`src/rtl/d5m_pattern_gen.sv`:
```
// rtl/d5m_pattern_gen.sv - D5M-style FVAL/LVAL/12-bit Bayer pixel source with programmable geometry.
// Optional completed-frame counter: define PATGEN_FRAME_CNT_EN.
module d5m_pattern_gen #(
    parameter int H_ACTIVE = 640,
    parameter int V_ACTIVE = 480,
    parameter int H_BLANK  = 16,
    parameter int FV_LEAD  = 4,
    parameter int FV_TRAIL = 4,
    parameter int V_BLANK  = 32
) (
    input  logic        iCLK,
    input  logic        iRST,
    input  logic        iSTART,
    input  logic        iCONT,
    input  logic [1:0]  iMODE,
    input  logic [11:0] iCONST,
    output logic [11:0] oD,
    output logic        oFVAL,
    output logic        oLVAL,
    output logic [10:0] oX,
    output logic [10:0] oY,
    output logic        oFRAME_DONE,
    output logic [15:0] oFRAME_CNT
);
    typedef enum logic [2:0] {IDLE, LEAD, ACTIVE, HBLANK, TRAIL, VBLANK} state_t;

    localparam logic [15:0] LEAD_M1  = 16'(FV_LEAD - 1);
    localparam logic [15:0] HB_M1    = 16'(H_BLANK - 1);
    localparam logic [15:0] TRAIL_M1 = 16'(FV_TRAIL - 1);
    localparam logic [15:0] VB_M1    = 16'(V_BLANK - 1);
    localparam logic [10:0] HA_M1    = 11'(H_ACTIVE - 1);
    localparam logic [10:0] VA_M1    = 11'(V_ACTIVE - 1);

    state_t      r_state, w_state_nxt;
    logic [15:0] r_cnt, w_cnt_nxt;
    logic [10:0] r_x, w_x_nxt, r_y, w_y_nxt;
    logic        r_pend, w_pend_nxt;
    logic [1:0]  r_mode;
    logic [11:0] r_const, r_lfsr, w_pix;
    logic [11:0] r_d;
    logic        r_fval, r_lval, r_done;
    logic        w_lead_entry, w_lfsr_fb;

    always_comb begin
        w_state_nxt = r_state;
        w_cnt_nxt   = r_cnt;
        w_x_nxt     = r_x;
        w_y_nxt     = r_y;
        case (r_state)
            IDLE: if (iSTART || iCONT) begin
                w_state_nxt = LEAD;
                w_cnt_nxt   = '0;
                w_x_nxt     = '0;
                w_y_nxt     = '0;
            end
            LEAD: if (r_cnt == LEAD_M1) begin
                w_state_nxt = ACTIVE;
                w_x_nxt     = '0;
                w_y_nxt     = '0;
            end else begin
                w_cnt_nxt = r_cnt + 16'd1;
            end
            ACTIVE: if (r_x == HA_M1) begin
                w_cnt_nxt = '0;
                if (r_y != VA_M1) begin
                    w_state_nxt = HBLANK;
                    w_y_nxt     = r_y + 11'd1;
                end else begin
                    w_state_nxt = TRAIL;
                end
            end else begin
                w_x_nxt = r_x + 11'd1;
            end
            HBLANK: if (r_cnt == HB_M1) begin
                w_state_nxt = ACTIVE;
                w_x_nxt     = '0;
            end else begin
                w_cnt_nxt = r_cnt + 16'd1;
            end
            TRAIL: if (r_cnt == TRAIL_M1) begin
                w_state_nxt = VBLANK;
                w_cnt_nxt   = '0;
            end else begin
                w_cnt_nxt = r_cnt + 16'd1;
            end
            VBLANK: if (r_cnt == VB_M1) begin
                w_cnt_nxt = '0;
                w_x_nxt   = '0;
                w_y_nxt   = '0;
                w_state_nxt = (iCONT || r_pend || iSTART) ? LEAD : IDLE;
            end else begin
                w_cnt_nxt = r_cnt + 16'd1;
            end
            default: w_state_nxt = IDLE;
        endcase
    end

    // A request arriving while a frame is in flight is remembered once and consumed by the next LEAD entry.
    assign w_lead_entry = (w_state_nxt == LEAD) && (r_state != LEAD);
    assign w_pend_nxt   = w_lead_entry ? 1'b0 :
                          ((iSTART && (r_state != IDLE)) ? 1'b1 : r_pend);
    assign w_lfsr_fb    = r_lfsr[11] ^ r_lfsr[10] ^ r_lfsr[9] ^ r_lfsr[3];

    always_comb begin
        w_pix = '0;
        case (r_mode)
            2'd0: w_pix = r_const;
            2'd1: w_pix = {1'b0, w_x_nxt};
            2'd2: w_pix = (w_x_nxt[0] ^ w_y_nxt[0]) ? 12'hFFF : 12'h000;
            default: w_pix = r_lfsr;
        endcase
    end

    always_ff @(posedge iCLK) begin
        if (iRST) begin
            r_state <= IDLE;
            r_cnt   <= '0;
            r_x     <= '0;
            r_y     <= '0;
            r_pend  <= 1'b0;
            r_mode  <= '0;
            r_const <= '0;
            r_lfsr  <= 12'hACE;
            r_d     <= '0;
            r_fval  <= 1'b0;
            r_lval  <= 1'b0;
            r_done  <= 1'b0;
        end else begin
            r_state <= w_state_nxt;
            r_cnt   <= w_cnt_nxt;
            r_x     <= w_x_nxt;
            r_y     <= w_y_nxt;
            r_pend  <= w_pend_nxt;
            if (w_lead_entry) begin
                r_mode  <= iMODE;
                r_const <= iCONST;
                r_lfsr  <= 12'hACE;
            end else if (w_state_nxt == ACTIVE) begin
                r_lfsr <= {r_lfsr[10:0], w_lfsr_fb};
            end
            r_d    <= (w_state_nxt == ACTIVE) ? w_pix : 12'h000;
            r_fval <= (w_state_nxt != IDLE) && (w_state_nxt != VBLANK);
            r_lval <= (w_state_nxt == ACTIVE);
            r_done <= (w_state_nxt == TRAIL) && (w_cnt_nxt == TRAIL_M1);
        end
    end

`ifdef PATGEN_FRAME_CNT_EN
    logic [15:0] r_frame_cnt;
    always_ff @(posedge iCLK) begin
        if (iRST) begin
            r_frame_cnt <= '0;
        end else if (r_done) begin
            r_frame_cnt <= r_frame_cnt + 16'd1;
        end
    end
    assign oFRAME_CNT = r_frame_cnt;
`else
    assign oFRAME_CNT = 16'd0;
`endif

    assign oD          = r_d;
    assign oFVAL       = r_fval;
    assign oLVAL       = r_lval;
    assign oX          = r_x;
    assign oY          = r_y;
    assign oFRAME_DONE = r_done;
endmodule

```
`config.mk`:
```
export PLATFORM = asap7
export DESIGN_NAME = d5m_pattern_gen
export DESIGN_NICKNAME = d
export VERILOG_FILES = /design/src/rtl/d5m_pattern_gen.sv
export SDC_FILE = /design/constraint.sdc
export NUM_CORES = 1
export LEC_CHECK = 0
export ABC_CLOCK_PERIOD_IN_PS = 510
export BUFFER_PORTS_ARGS = -buffer_cell BUFx2_ASAP7_75t_R
export CAP_MARGIN = 20
export CORE_MARGIN = 3
export CORE_UTILIZATION = 59
export CORNER = TC
export DETAILED_ROUTE_END_ITERATION = 10
export GPL_ROUTABILITY_DRIVEN = 0
export PLACE_DENSITY = 0.8
export SYNTH_ARGS = -nofsm -noshare
export SYNTH_HDL_FRONTEND = slang
export SYNTH_SLANG_ARGS = --single-unit
export TNS_END_PERCENT = 20
```
`constraint.sdc`:
```
# times in ps, capacitances in fF
create_clock -name iCLK -period 510 [get_ports iCLK]
set_clock_uncertainty 20 [all_clocks]
set_input_delay 102 -clock iCLK [delete_from_list [all_inputs] [get_ports iCLK]]
set_output_delay 102 -clock iCLK [all_outputs]
set_load 0.5 [all_outputs]
```
==> results of run 1 <==
[per-layer routing]
layer | up-vias | share of wire, %
M7 | - | 0
M6 | 0 | 0
M5 | 0 | 2.8
M4 | 43 | 14
M3 | 365 | 45
M2 | 2690 | 38
M1 | 2038 | -
[logic make-up (layout without fill, tap and decap cells)]
family,count (synthesis),in the layout
compound gates,161,161
other cells,1,16
flops,83,83
buf+inv,112,146
xor+xnor,8,8
simple gates,209,209
[cell type report]
cell class                      count  area (sq um)
Timing Repair Buffer               65          4.96
Tap cell                           78          2.27
Fill cell                         636          37.9
Tie cell                           16         0.700
Inverter                           65          2.84
Clock buffer                       13          1.52
Clock inverter                      3         0.525
Multi-Input combinational cell    378          38.8
Sequential cell                    83          24.2
[synthesized netlist by cell type, drive strengths merged]
cell type  number  area share [%]
AND3           29             3.8
OA221           1            0.33
XNOR2           7             1.6
NOR2           34             4.3
AO31            1            0.33
OAI21          17             2.8
AO22            3            0.56
OR2             9             1.1
AOI22           3            0.63
OAI22           6             1.3
OA31            1            0.31
DFFHQN         83              35
OR4            12             1.8
INV            65             4.1
NAND3           2            0.46
NAND2          45             5.6
OR5             5            0.84
AOI21          17             2.8
AOI221          1            0.29
AND4           10             1.5
AOI211          2            0.50
OA22            2            0.42
XOR2            1            0.23
OA21           39             5.7
AND2           20             2.6
BUF            47             5.5
OA211          23             3.8
OR3            34             4.3
TIELO           1           0.063
AO221           3            0.63
AO21           42             5.3
NOR3            4            0.92
AND5            5            0.84
[worst paths after layout]
path              cells after the start  slack, ps          end       start
setup / recovery                      8         38  oFRAME_DONE  r_state[2]
hold / removal                        1         40        oY[7]       oY[7]
setup reg to reg                      8         38  oFRAME_DONE  r_state[2]
hold reg to reg                       1         40        oY[7]       oY[7]
[layout by cell type, fill, tap and decap left out, types with 3 or more instances in the layout]
cell type	n
BUFx3	10
OR5x1	5
AND4x1	9
AND3x1	28
INVx1	65
NOR2x1	34
OA21x2	39
XNOR2x2	6
TIELOx1	16
OR2x2	9
OA211x2	23
OR3x1	34
OR4x1	12
AO221x1	3
NAND2x1	45
AOI22x1	3
BUFx2	55
DFFHQNx1	83
AO22x1	3
AND5x1	5
OAI21x1	17
BUFx4	9
AO21x1	42
AOI21x1	17
NOR3x1	4
AND2x2	19
OAI22x1	6
[flip-flops by register name (all words and copies together) (netlist names), 2 cells and up]
signal   count
oX          11
r_const     12
oY          11
r_mode       2
oD          12
r_lfsr      12
r_cnt       16
r_state      3
[power breakdown]
group	internal, W	switching (W)
Combinational	0.0000251	0.0000317
Clock	0.0000576	0.0000694
Sequential	0.000198	0.00000617
[worst max-delay path: stages (launching register included)]
cell	delay [ps]
DFFHQNx1	84
INVx1	43
OR3x1	34
AO22x1	54
AND2x2	58
OA211x2	44
AND5x1	42
AND5x1	42
AND4x2	36
[per-stage QoR]
step                power (W)  instances
floorplan            0.000265        589
global placement     0.000268        685
detailed placement   0.000269        685
CTS                  0.000389        701
global route         0.000399        701
finish               0.000388        701
==> results_dict.tcl, run 1 <==
set metrics [dict create \
    cts-buffers-inserted 9 \
    min_path_type "reg -> reg" \
    ys_seq_elements 83 \
    cap_viol_max_count 0 \
    gr-usage-m3_pct 11.4 \
    antenna_cells 0 \
    num_rows 39 \
    clk_latency_ps 65 \
    area_growth_pct 8.72 \
    synth_cell_types 40 \
    dp_hpwl_um 1170 \
    vdd_ir_drop_max_uv 2530 \
    clk_pin_slew_worst_paths_ps 27 \
    rsz0062_at_grt "false" \
    synth_seq_area_share_pct 34.7 \
    cts.repair.resized 0 \
    hold_slack_ps 40.2 \
    cts_tree "done" \
    post-route-cell-area_sq_um 75.8 \
    dpl-instance-area_sq_um 73.8 \
    routed_via_density 7.33 \
    path_class "reg -> reg" \
    overflow 0 \
    cp.required_ps 541 \
    numClockSinks 83 \
    worst_slack_ps 37.7 \
    syn_inst 574 \
    grt_pass1_wl_um 2300 \
    drt_iter0_markers 114 \
    avgSynthCellArea_sq_um 0.121 \
    final-setup-viol-count 0 \
    grt_pass1_vias 4668 \
    p_leak_nw 71.1 \
    synth_simple_gate_area_share_pct 28.0 \
    ys_warn_count 1 \
    synth_comb_area_leader "simple AND/OR/NAND/NOR gates" \
    vias 5136 \
    status "finished, final reports clean" \
    worstSetupStartpointType "flip-flop" \
    pwr_density_cell_nw_per_um2 5120 \
    route.detailed.drc 0 \
    avgRoutedWirePerCell_um 2.12 \
    grt_start_max_net_pins 29 \
    dp_slack_ps 44.5 \
    drive_above_1_share_pct 29.9 \
    grtUsageTotal_pct 6.13 \
    grtUsagem4_pct 2.69 \
    slew_headroom_pct 70.2 \
    clk_path_buf_depth 2 \
    period_share_pct 92.6 \
    wl_m2_um 573 \
    antenna_left 0 \
    dr.pass1.iters 4 \
    die_x_um 16.9 \
    synth_fa_ha_area_share_pct 0 \
    fmax_ghz 2.12 \
    cts_setup_buffers 0 \
    post-route-util_pct 66.7 \
    design.die.area_sq_um 285 \
    core_sq_um 114 \
    worstMarginPinSlew_ps 95.4 \
    grtUsagem2_pct 14.1 \
    die_h_um 16.9 \
    portBuffers 54 \
    finalCriticalPeriod_ps 472 \
    initial_utilization_pct 61.3 \
    crit_fanout 19 \
    synth_compound_area_share_pct 25.8 \
    io_pins 71 \
    ctsRootBufferMaster "BUFx4" \
    grt_most_used_layer "M2" \
    tns_ps 0 \
    m4WireLength_um 202 \
    hold_buffers 0 \
    synth.cell_area_sq_um 69.7 \
    crit_path_end_kind "flip-flop" \
    synth_xor_area_share_pct 1.86 \
    wirelength_um 1490 \
    h-tree-depth 3 \
    slew_viol_final 0 \
    hold_viol 0 \
    crit_arrival_ps 504 \
    wl_m3_um 670 \
    layout.nets 636 \
]
(Power assumes the default switching activity.)
==> run 2: changes to the inputs <==
--- a/config.mk
+++ b/config.mk
@@ -5,6 +5,7 @@
 export SDC_FILE = /design/constraint.sdc
 export NUM_CORES = 1
 export LEC_CHECK = 0
+export ABC_AREA = 1
 export ABC_CLOCK_PERIOD_IN_PS = 510
 export BUFFER_PORTS_ARGS = -buffer_cell BUFx2_ASAP7_75t_R
 export CAP_MARGIN = 20
@@ -13,7 +14,7 @@
 export CORNER = TC
 export DETAILED_ROUTE_END_ITERATION = 10
 export GPL_ROUTABILITY_DRIVEN = 0
-export PLACE_DENSITY = 0.8
+export PLACE_DENSITY = 0.79
 export SYNTH_ARGS = -nofsm -noshare
 export SYNTH_HDL_FRONTEND = slang
 export SYNTH_SLANG_ARGS = --single-unit
==> results_dict.tcl, run 2 <==
set metrics [dict create \
    status "finished, final reports clean" \
    h-tree-depth 3 \
    final_cell_mix "INVx1, DFFHQNx1, NAND2x1" \
    crit_slowest_cell "DFFHQNx1" \
    worst_slack_ps 43.3 \
    io_pins 71 \
    syn_inst 660 \
    timing.rr.start "r_state[1]" \
    r2r_end "oD[11]" \
    cts-buffers-inserted 9 \
    crit_arrival_ps 499 \
    drive_above_1_share_pct 23.8 \
    grt_start_max_net_pins 30 \
    overflow 0 \
    vdd_ir_drop_max_uv 2240 \
    period_share_pct 91.5 \
    routed_via_density 6.49 \
    antenna_left 0 \
    critPathMaxStageDelay_ps 76 \
    clk_path_buf_depth 2 \
    area_growth_pct 8.38 \
    drt_iter0_markers 114 \
    clk_pin_slew_worst_paths_ps 29 \
    max_flop_register "r_cnt" \
    core_sq_um 127 \
    synth_seq_area_share_pct 31.0 \
    pwr_density_cell_nw_per_um2 4880 \
    route.detailed.drc 0 \
    cpMostUsedCell "AOI21x1" \
    ff2ff_setup_slack_ps 43 \
    cp_top_family "compound AO/OA/AOI/OAI gates" \
    cts.repair.resized 0 \
    min_path_type "reg -> reg" \
    dpl-instance-area_sq_um 82.2 \
    holdPathEnd "r_const[1]" \
    grt_pass1_vias 4801 \
    hold_buffers 0 \
    crit_fanout 12 \
    slew_headroom_pct 60.1 \
    synthTopCellsByArea "DFFHQNx1, AOI21x1, NAND2x1, NOR2x1, OAI21x1" \
    worstSetupStartpointType "flip-flop" \
    portBuffers 54 \
    die_h_um 17.5 \
    cts_setup_buffers 0 \
    num_rows 41 \
    ys_warn_count 1 \
    hold_viol 0 \
    avgRoutedWirePerCell_um 1.93 \
    worstMarginPinSlew_ps 128 \
    avgSynthCellArea_sq_um 0.118 \
    synth_commonest_cells "INVx1, DFFHQNx1, NAND2x1, NOR2x1, AOI21x1" \
    grt_pass1_wl_um 2400 \
    final-setup-viol-count 0 \
    yosysTopAreaCell "DFFHQNx1" \
    synth_cell_types 34 \
    wirelength_um 1540 \
    hold_path_depth 1 \
    fmax_ghz 2.14 \
    cts_tree "done" \
    min_from "r_const[1]" \
    dr.pass1.iters 4 \
    vias 5168 \
    ctsRootBufferMaster "BUFx4" \
    die_x_um 17.5 \
    slew_viol_final 0 \
    antenna_cells 0 \
    largest_reg_flops 16 \
    crit_path_end_kind "flip-flop" \
    rr_worst_depth 10 \
    synth_ff_type "DFFHQNx1" \
    dp_hpwl_um 1280 \
    tns_ps 0 \
    path_buf_inv 1 \
    synth.cell_area_sq_um 78.1 \
    numClockSinks 83 \
    initial_utilization_pct 61.6 \
    grtUsageTotal_pct 6.09 \
    cap_viol_max_count 0 \
    worstPathCellList "INVx1 > AND3x1 > OAI21x1 > NAND2x1 > NOR2x1 > NAND2x1 > AOI21x1 > AOI21x1 > OAI21x1 > AOI21x1" \
    dp_slack_ps 61.3 \
    design.die.area_sq_um 306 \
    p_leak_nw 76.1 \
    clk_latency_ps 67 \
    final_common_cell "INVx1" \
    postSynth.asyncResetShare_pct 0 \
    path_class "reg -> reg" \
    finalCriticalPeriod_ps 467 \
    ys_seq_elements 83 \
    layout.nets 727 \
    cp.required_ps 542 \
    yosysMostFrequentCell "INVx1" \
    synth_top_area_share_pct 31.0 \
    rsz0062_at_grt "false" \
    post-route-cell-area_sq_um 84.7 \
]
## run 2: changes by cell type after synthesis, sizes merged, moves of 22 or more
| cell | change |
|---|---|
| OR3 | -30 |
| OAI21 | +26 |
| INV | +42 |
| OA211 | -22 |
| NOR2 | +48 |
| AOI21 | +43 |
| NAND2 | +44 |
## run 2: final cells by class
class                           instances  area (sq um)
Clock buffer                           12          1.76
Clock inverter                          4         0.642
Fill cell                             663          42.1
Inverter                              107          4.91
Multi-Input combinational cell        434          45.8
Sequential cell                        83          24.2
Tap cell                               82          2.39
Tie cell                               16         0.700
Timing Repair Buffer                   58          4.29
## run 2: worst register-to-register path, stage delays in order (launching register included)
cell      delay [ps]
DFFHQNx1          76
INVx1             36
AND3x1            49
OAI21x1           29
NAND2x1           43
NOR2x1            21
NAND2x1           41
AOI21x1           38
AOI21x1           23
OAI21x1           50
AOI21x1           26
## run 2: where the power goes
part	leakage, nW	total (W)	switching, W	internal [W]
clock network	2.94	0.000147	0.0000746	0.0000729
registers	18.2	0.000204	0.00000526	0.000199
logic	54.9	0.0000611	0.0000417	0.0000193
## run 2: worst max path at each step
stage / startpoint / cells past startpoint / slack (ps) / end
5_1_grt: r_state[1] / 10 / 31 / oD[8]
3_5_place_dp: r_state[1] / 10 / 61 / oD[8]
4_1_cts: r_state[1] / 10 / 51 / oD[3]
2_1_floorplan: r_state[2] / 12 / 93 / r_lfsr[11]
6_report: r_state[1] / 10 / 43 / oD[11]
3_3_place_gp: r_state[1] / 10 / 66 / oD[8]
## run 2: cells by family after synthesis
family / share of synthesized area, %
AND/OR/NAND/NOR: 32.6
AO/OA/AOI/OAI: 23.9
buffers and inverters: 10.4
flip-flops: 31.0
XOR/XNOR: 2.05
other: 0.0560
## run 2: metrics by stage
step	hold WS, ps	power, W	utilization [%]	std cells
final	32.1	0.000413	66.8	796
after global routing	30.2	0.000423	66.8	796
after CTS	32.8	0.000414	66.8	796
after detailed placement	33.2	0.000274	64.9	780
after global placement	32.9	0.000273	64.9	780
after floorplan	31.4	0.000273	-	675
## run 2: metal layers
metal / global-route usage, % / vias up / routed length (um) / share of wire, %
M1: - / 2152 / - / -
M2: 12.2 / 2706 / 531 / 34
M3: 12.7 / 258 / 771 / 50
M4: 3.10 / 52 / 178 / 12
M5: 1.59 / 0 / 59 / 3.8
M6: 0 / 0 / 0 / 0
M7: 0 / - / 0 / 0
==> run 3: changes to the inputs <==
--- a/config.mk
+++ b/config.mk
@@ -10,11 +10,11 @@
 export BUFFER_PORTS_ARGS = -buffer_cell BUFx2_ASAP7_75t_R
 export CAP_MARGIN = 20
 export CORE_MARGIN = 3
-export CORE_UTILIZATION = 59
+export CORE_UTILIZATION = 35
 export CORNER = TC
 export DETAILED_ROUTE_END_ITERATION = 10
 export GPL_ROUTABILITY_DRIVEN = 0
-export PLACE_DENSITY = 0.79
+export PLACE_DENSITY = 0.51
 export SYNTH_ARGS = -nofsm -noshare
 export SYNTH_HDL_FRONTEND = slang
 export SYNTH_SLANG_ARGS = --single-unit
==> results_dict.tcl, run 3 (same netlist as run 2, synthesis figures left out) <==
set metrics [dict create \
    status "finished, final reports clean" \
    cts.repair.resized 0 \
    grt_pass1_vias 4821 \
    cp.depth 12 \
    crit_path_end_kind "flip-flop" \
    antenna_cells 0 \
    path_buf_inv 2 \
    rsz0062_at_grt "false" \
    worstPathCellList "NAND2x2 > NOR2x2 > INVx5 > AOI21x1 > AOI21x1 > NAND2x2 > NOR2x2 > OAI21x1 > OR2x6 > NAND2x2 > INVx8 > NAND2x2" \
    cts_tree "done" \
    worstSetupStartpointType "flip-flop" \
    final_cell_mix "INVx1, DFFHQNx1, NAND2x1" \
    layout.nets 728 \
    cts-buffers-inserted 9 \
    h-tree-depth 3 \
    dp_hpwl_um 1410 \
    grt_pass1_wl_um 2610 \
    routed_via_density 6.25 \
    timing.rr.start "r_state[2]" \
    crit_slowest_cell "DFFHQNx1" \
    hold_buffers 0 \
    die_x_um 20.9 \
    pwr_density_cell_nw_per_um2 4670 \
    cp.required_ps 544 \
    slew_headroom_pct 60.1 \
    worstMarginPinSlew_ps 128 \
    max_flop_register "r_cnt" \
    num_rows 54 \
    cpMostUsedCell "NAND2x2" \
    ff2ff_setup_slack_ps 70 \
    cp_top_family "simple AND/OR/NAND/NOR gates" \
    clk_path_buf_depth 2 \
    final_common_cell "INVx1" \
    r2r_end "r_lfsr[2]" \
    critPathMaxStageDelay_ps 82 \
    period_share_pct 86.2 \
    crit_path_end "r_lfsr[2]" \
    grt_start_max_net_pins 30 \
    drive_above_1_share_pct 23.9 \
    clk_latency_ps 70 \
    hold_viol 0 \
    cts_setup_buffers 0 \
    crit_fanout 29 \
    antenna_left 0 \
    overflow 0 \
    finalCriticalPeriod_ps 440 \
    tns_ps 0 \
    drt_iter0_markers 78 \
    post-route-util_pct 39.3 \
    wirelength_um 1700 \
    avgRoutedWirePerCell_um 2.07 \
    path_class "reg -> reg" \
    p_leak_nw 75.6 \
    die_h_um 20.9 \
    crit_start "r_state[2]" \
    route.detailed.drc 0 \
    rr_worst_depth 12 \
    numClockSinks 83 \
    largest_reg_flops 16 \
    min_path_type "in -> reg" \
    vdd_ir_drop_max_uv 1190 \
    dr.pass1.iters 3 \
    ctsRootBufferMaster "BUFx4" \
    core_sq_um 217 \
    final-setup-viol-count 0 \
    clk_pin_slew_worst_paths_ps 34 \
    area_growth_pct 9.30 \
    design.die.area_sq_um 438 \
    fmax_ghz 2.27 \
    crit_arrival_ps 474 \
    cap_viol_max_count 0 \
    io_pins 71 \
    slew_viol_final 0 \
    portBuffers 54 \
    initial_utilization_pct 35.9 \
    vias 5146 \
    grtUsageTotal_pct 4.74 \
]
==> run 3: area by class of cell <==
type,instances,area [sq um]
Clock buffer,9,0.919
Clock inverter,7,1.36
Fill cell,1125,132
Inverter,107,4.91
Multi-Input combinational cell,434,45.8
Sequential cell,83,24.2
Tap cell,108,3.15
Tie cell,16,0.700
Timing Repair Buffer,59,4.37
==> run 3: per-stage QoR <==
| step | instances | setup WS (ps) | hold slack (ps) | total power [W] | area, sq um |
|---|---|---|---|---|---|
| after floorplan | 675 | 93.5 | 31.4 | 0.000273 | 78.8 |
| after global placement | 807 | 79.8 | 32.9 | 0.000274 | 83.1 |
| after detailed placement | 807 | 74.5 | 33.5 | 0.000275 | 83.1 |
| after CTS | 823 | 71.4 | 27.2 | 0.000402 | 85.4 |
| after global routing | 823 | 52.7 | 24.5 | 0.000411 | 85.4 |
| final | 823 | 70.4 | 29.1 | 0.000399 | 85.4 |
==> run 3: per-layer routing <==
metal | wire [um] | share of wire, % | track usage [%]
M2 | 679 | 40 | 10.0
M3 | 810 | 48 | 9.38
M4 | 130 | 7.6 | 1.92
M5 | 81 | 4.8 | 1.68
M6 | 0 | 0 | 0
M7 | 0 | 0 | 0
==> run 3: how the worst min path moves through the flow <==
| stage | from | slack (ps) | end | cells after the start |
|---|---|---|---|---|
| finish | iCONST[3] | 29 | r_const[3] | 3 |
| global route | iCONST[4] | 24 | r_const[4] | 3 |
| CTS | iCONST[0] | 27 | r_const[0] | 3 |
| detailed placement | r_const[7] | 34 | r_const[7] | 1 |
| global placement | r_const[7] | 33 | r_const[7] | 1 |
| floorplan | r_const[10] | 31 | r_const[10] | 1 |
==> run 3: where the power goes <==
part / switching, W / internal [W] / total (W) / leakage [nW]
logic: 0.0000420 / 0.0000197 / 0.0000617 / 55.0
registers: 0.00000531 / 0.000199 / 0.000204 / 18.2
clock network: 0.0000887 / 0.0000438 / 0.000133 / 2.31
total: 0.000136 / 0.000262 / 0.000399 / 75.6
==> run 3: tightest hold or removal path, cell delays in order <==
cell and delay [ps]:
BUFx2 16, OAI21x1 11, AOI21x1 8
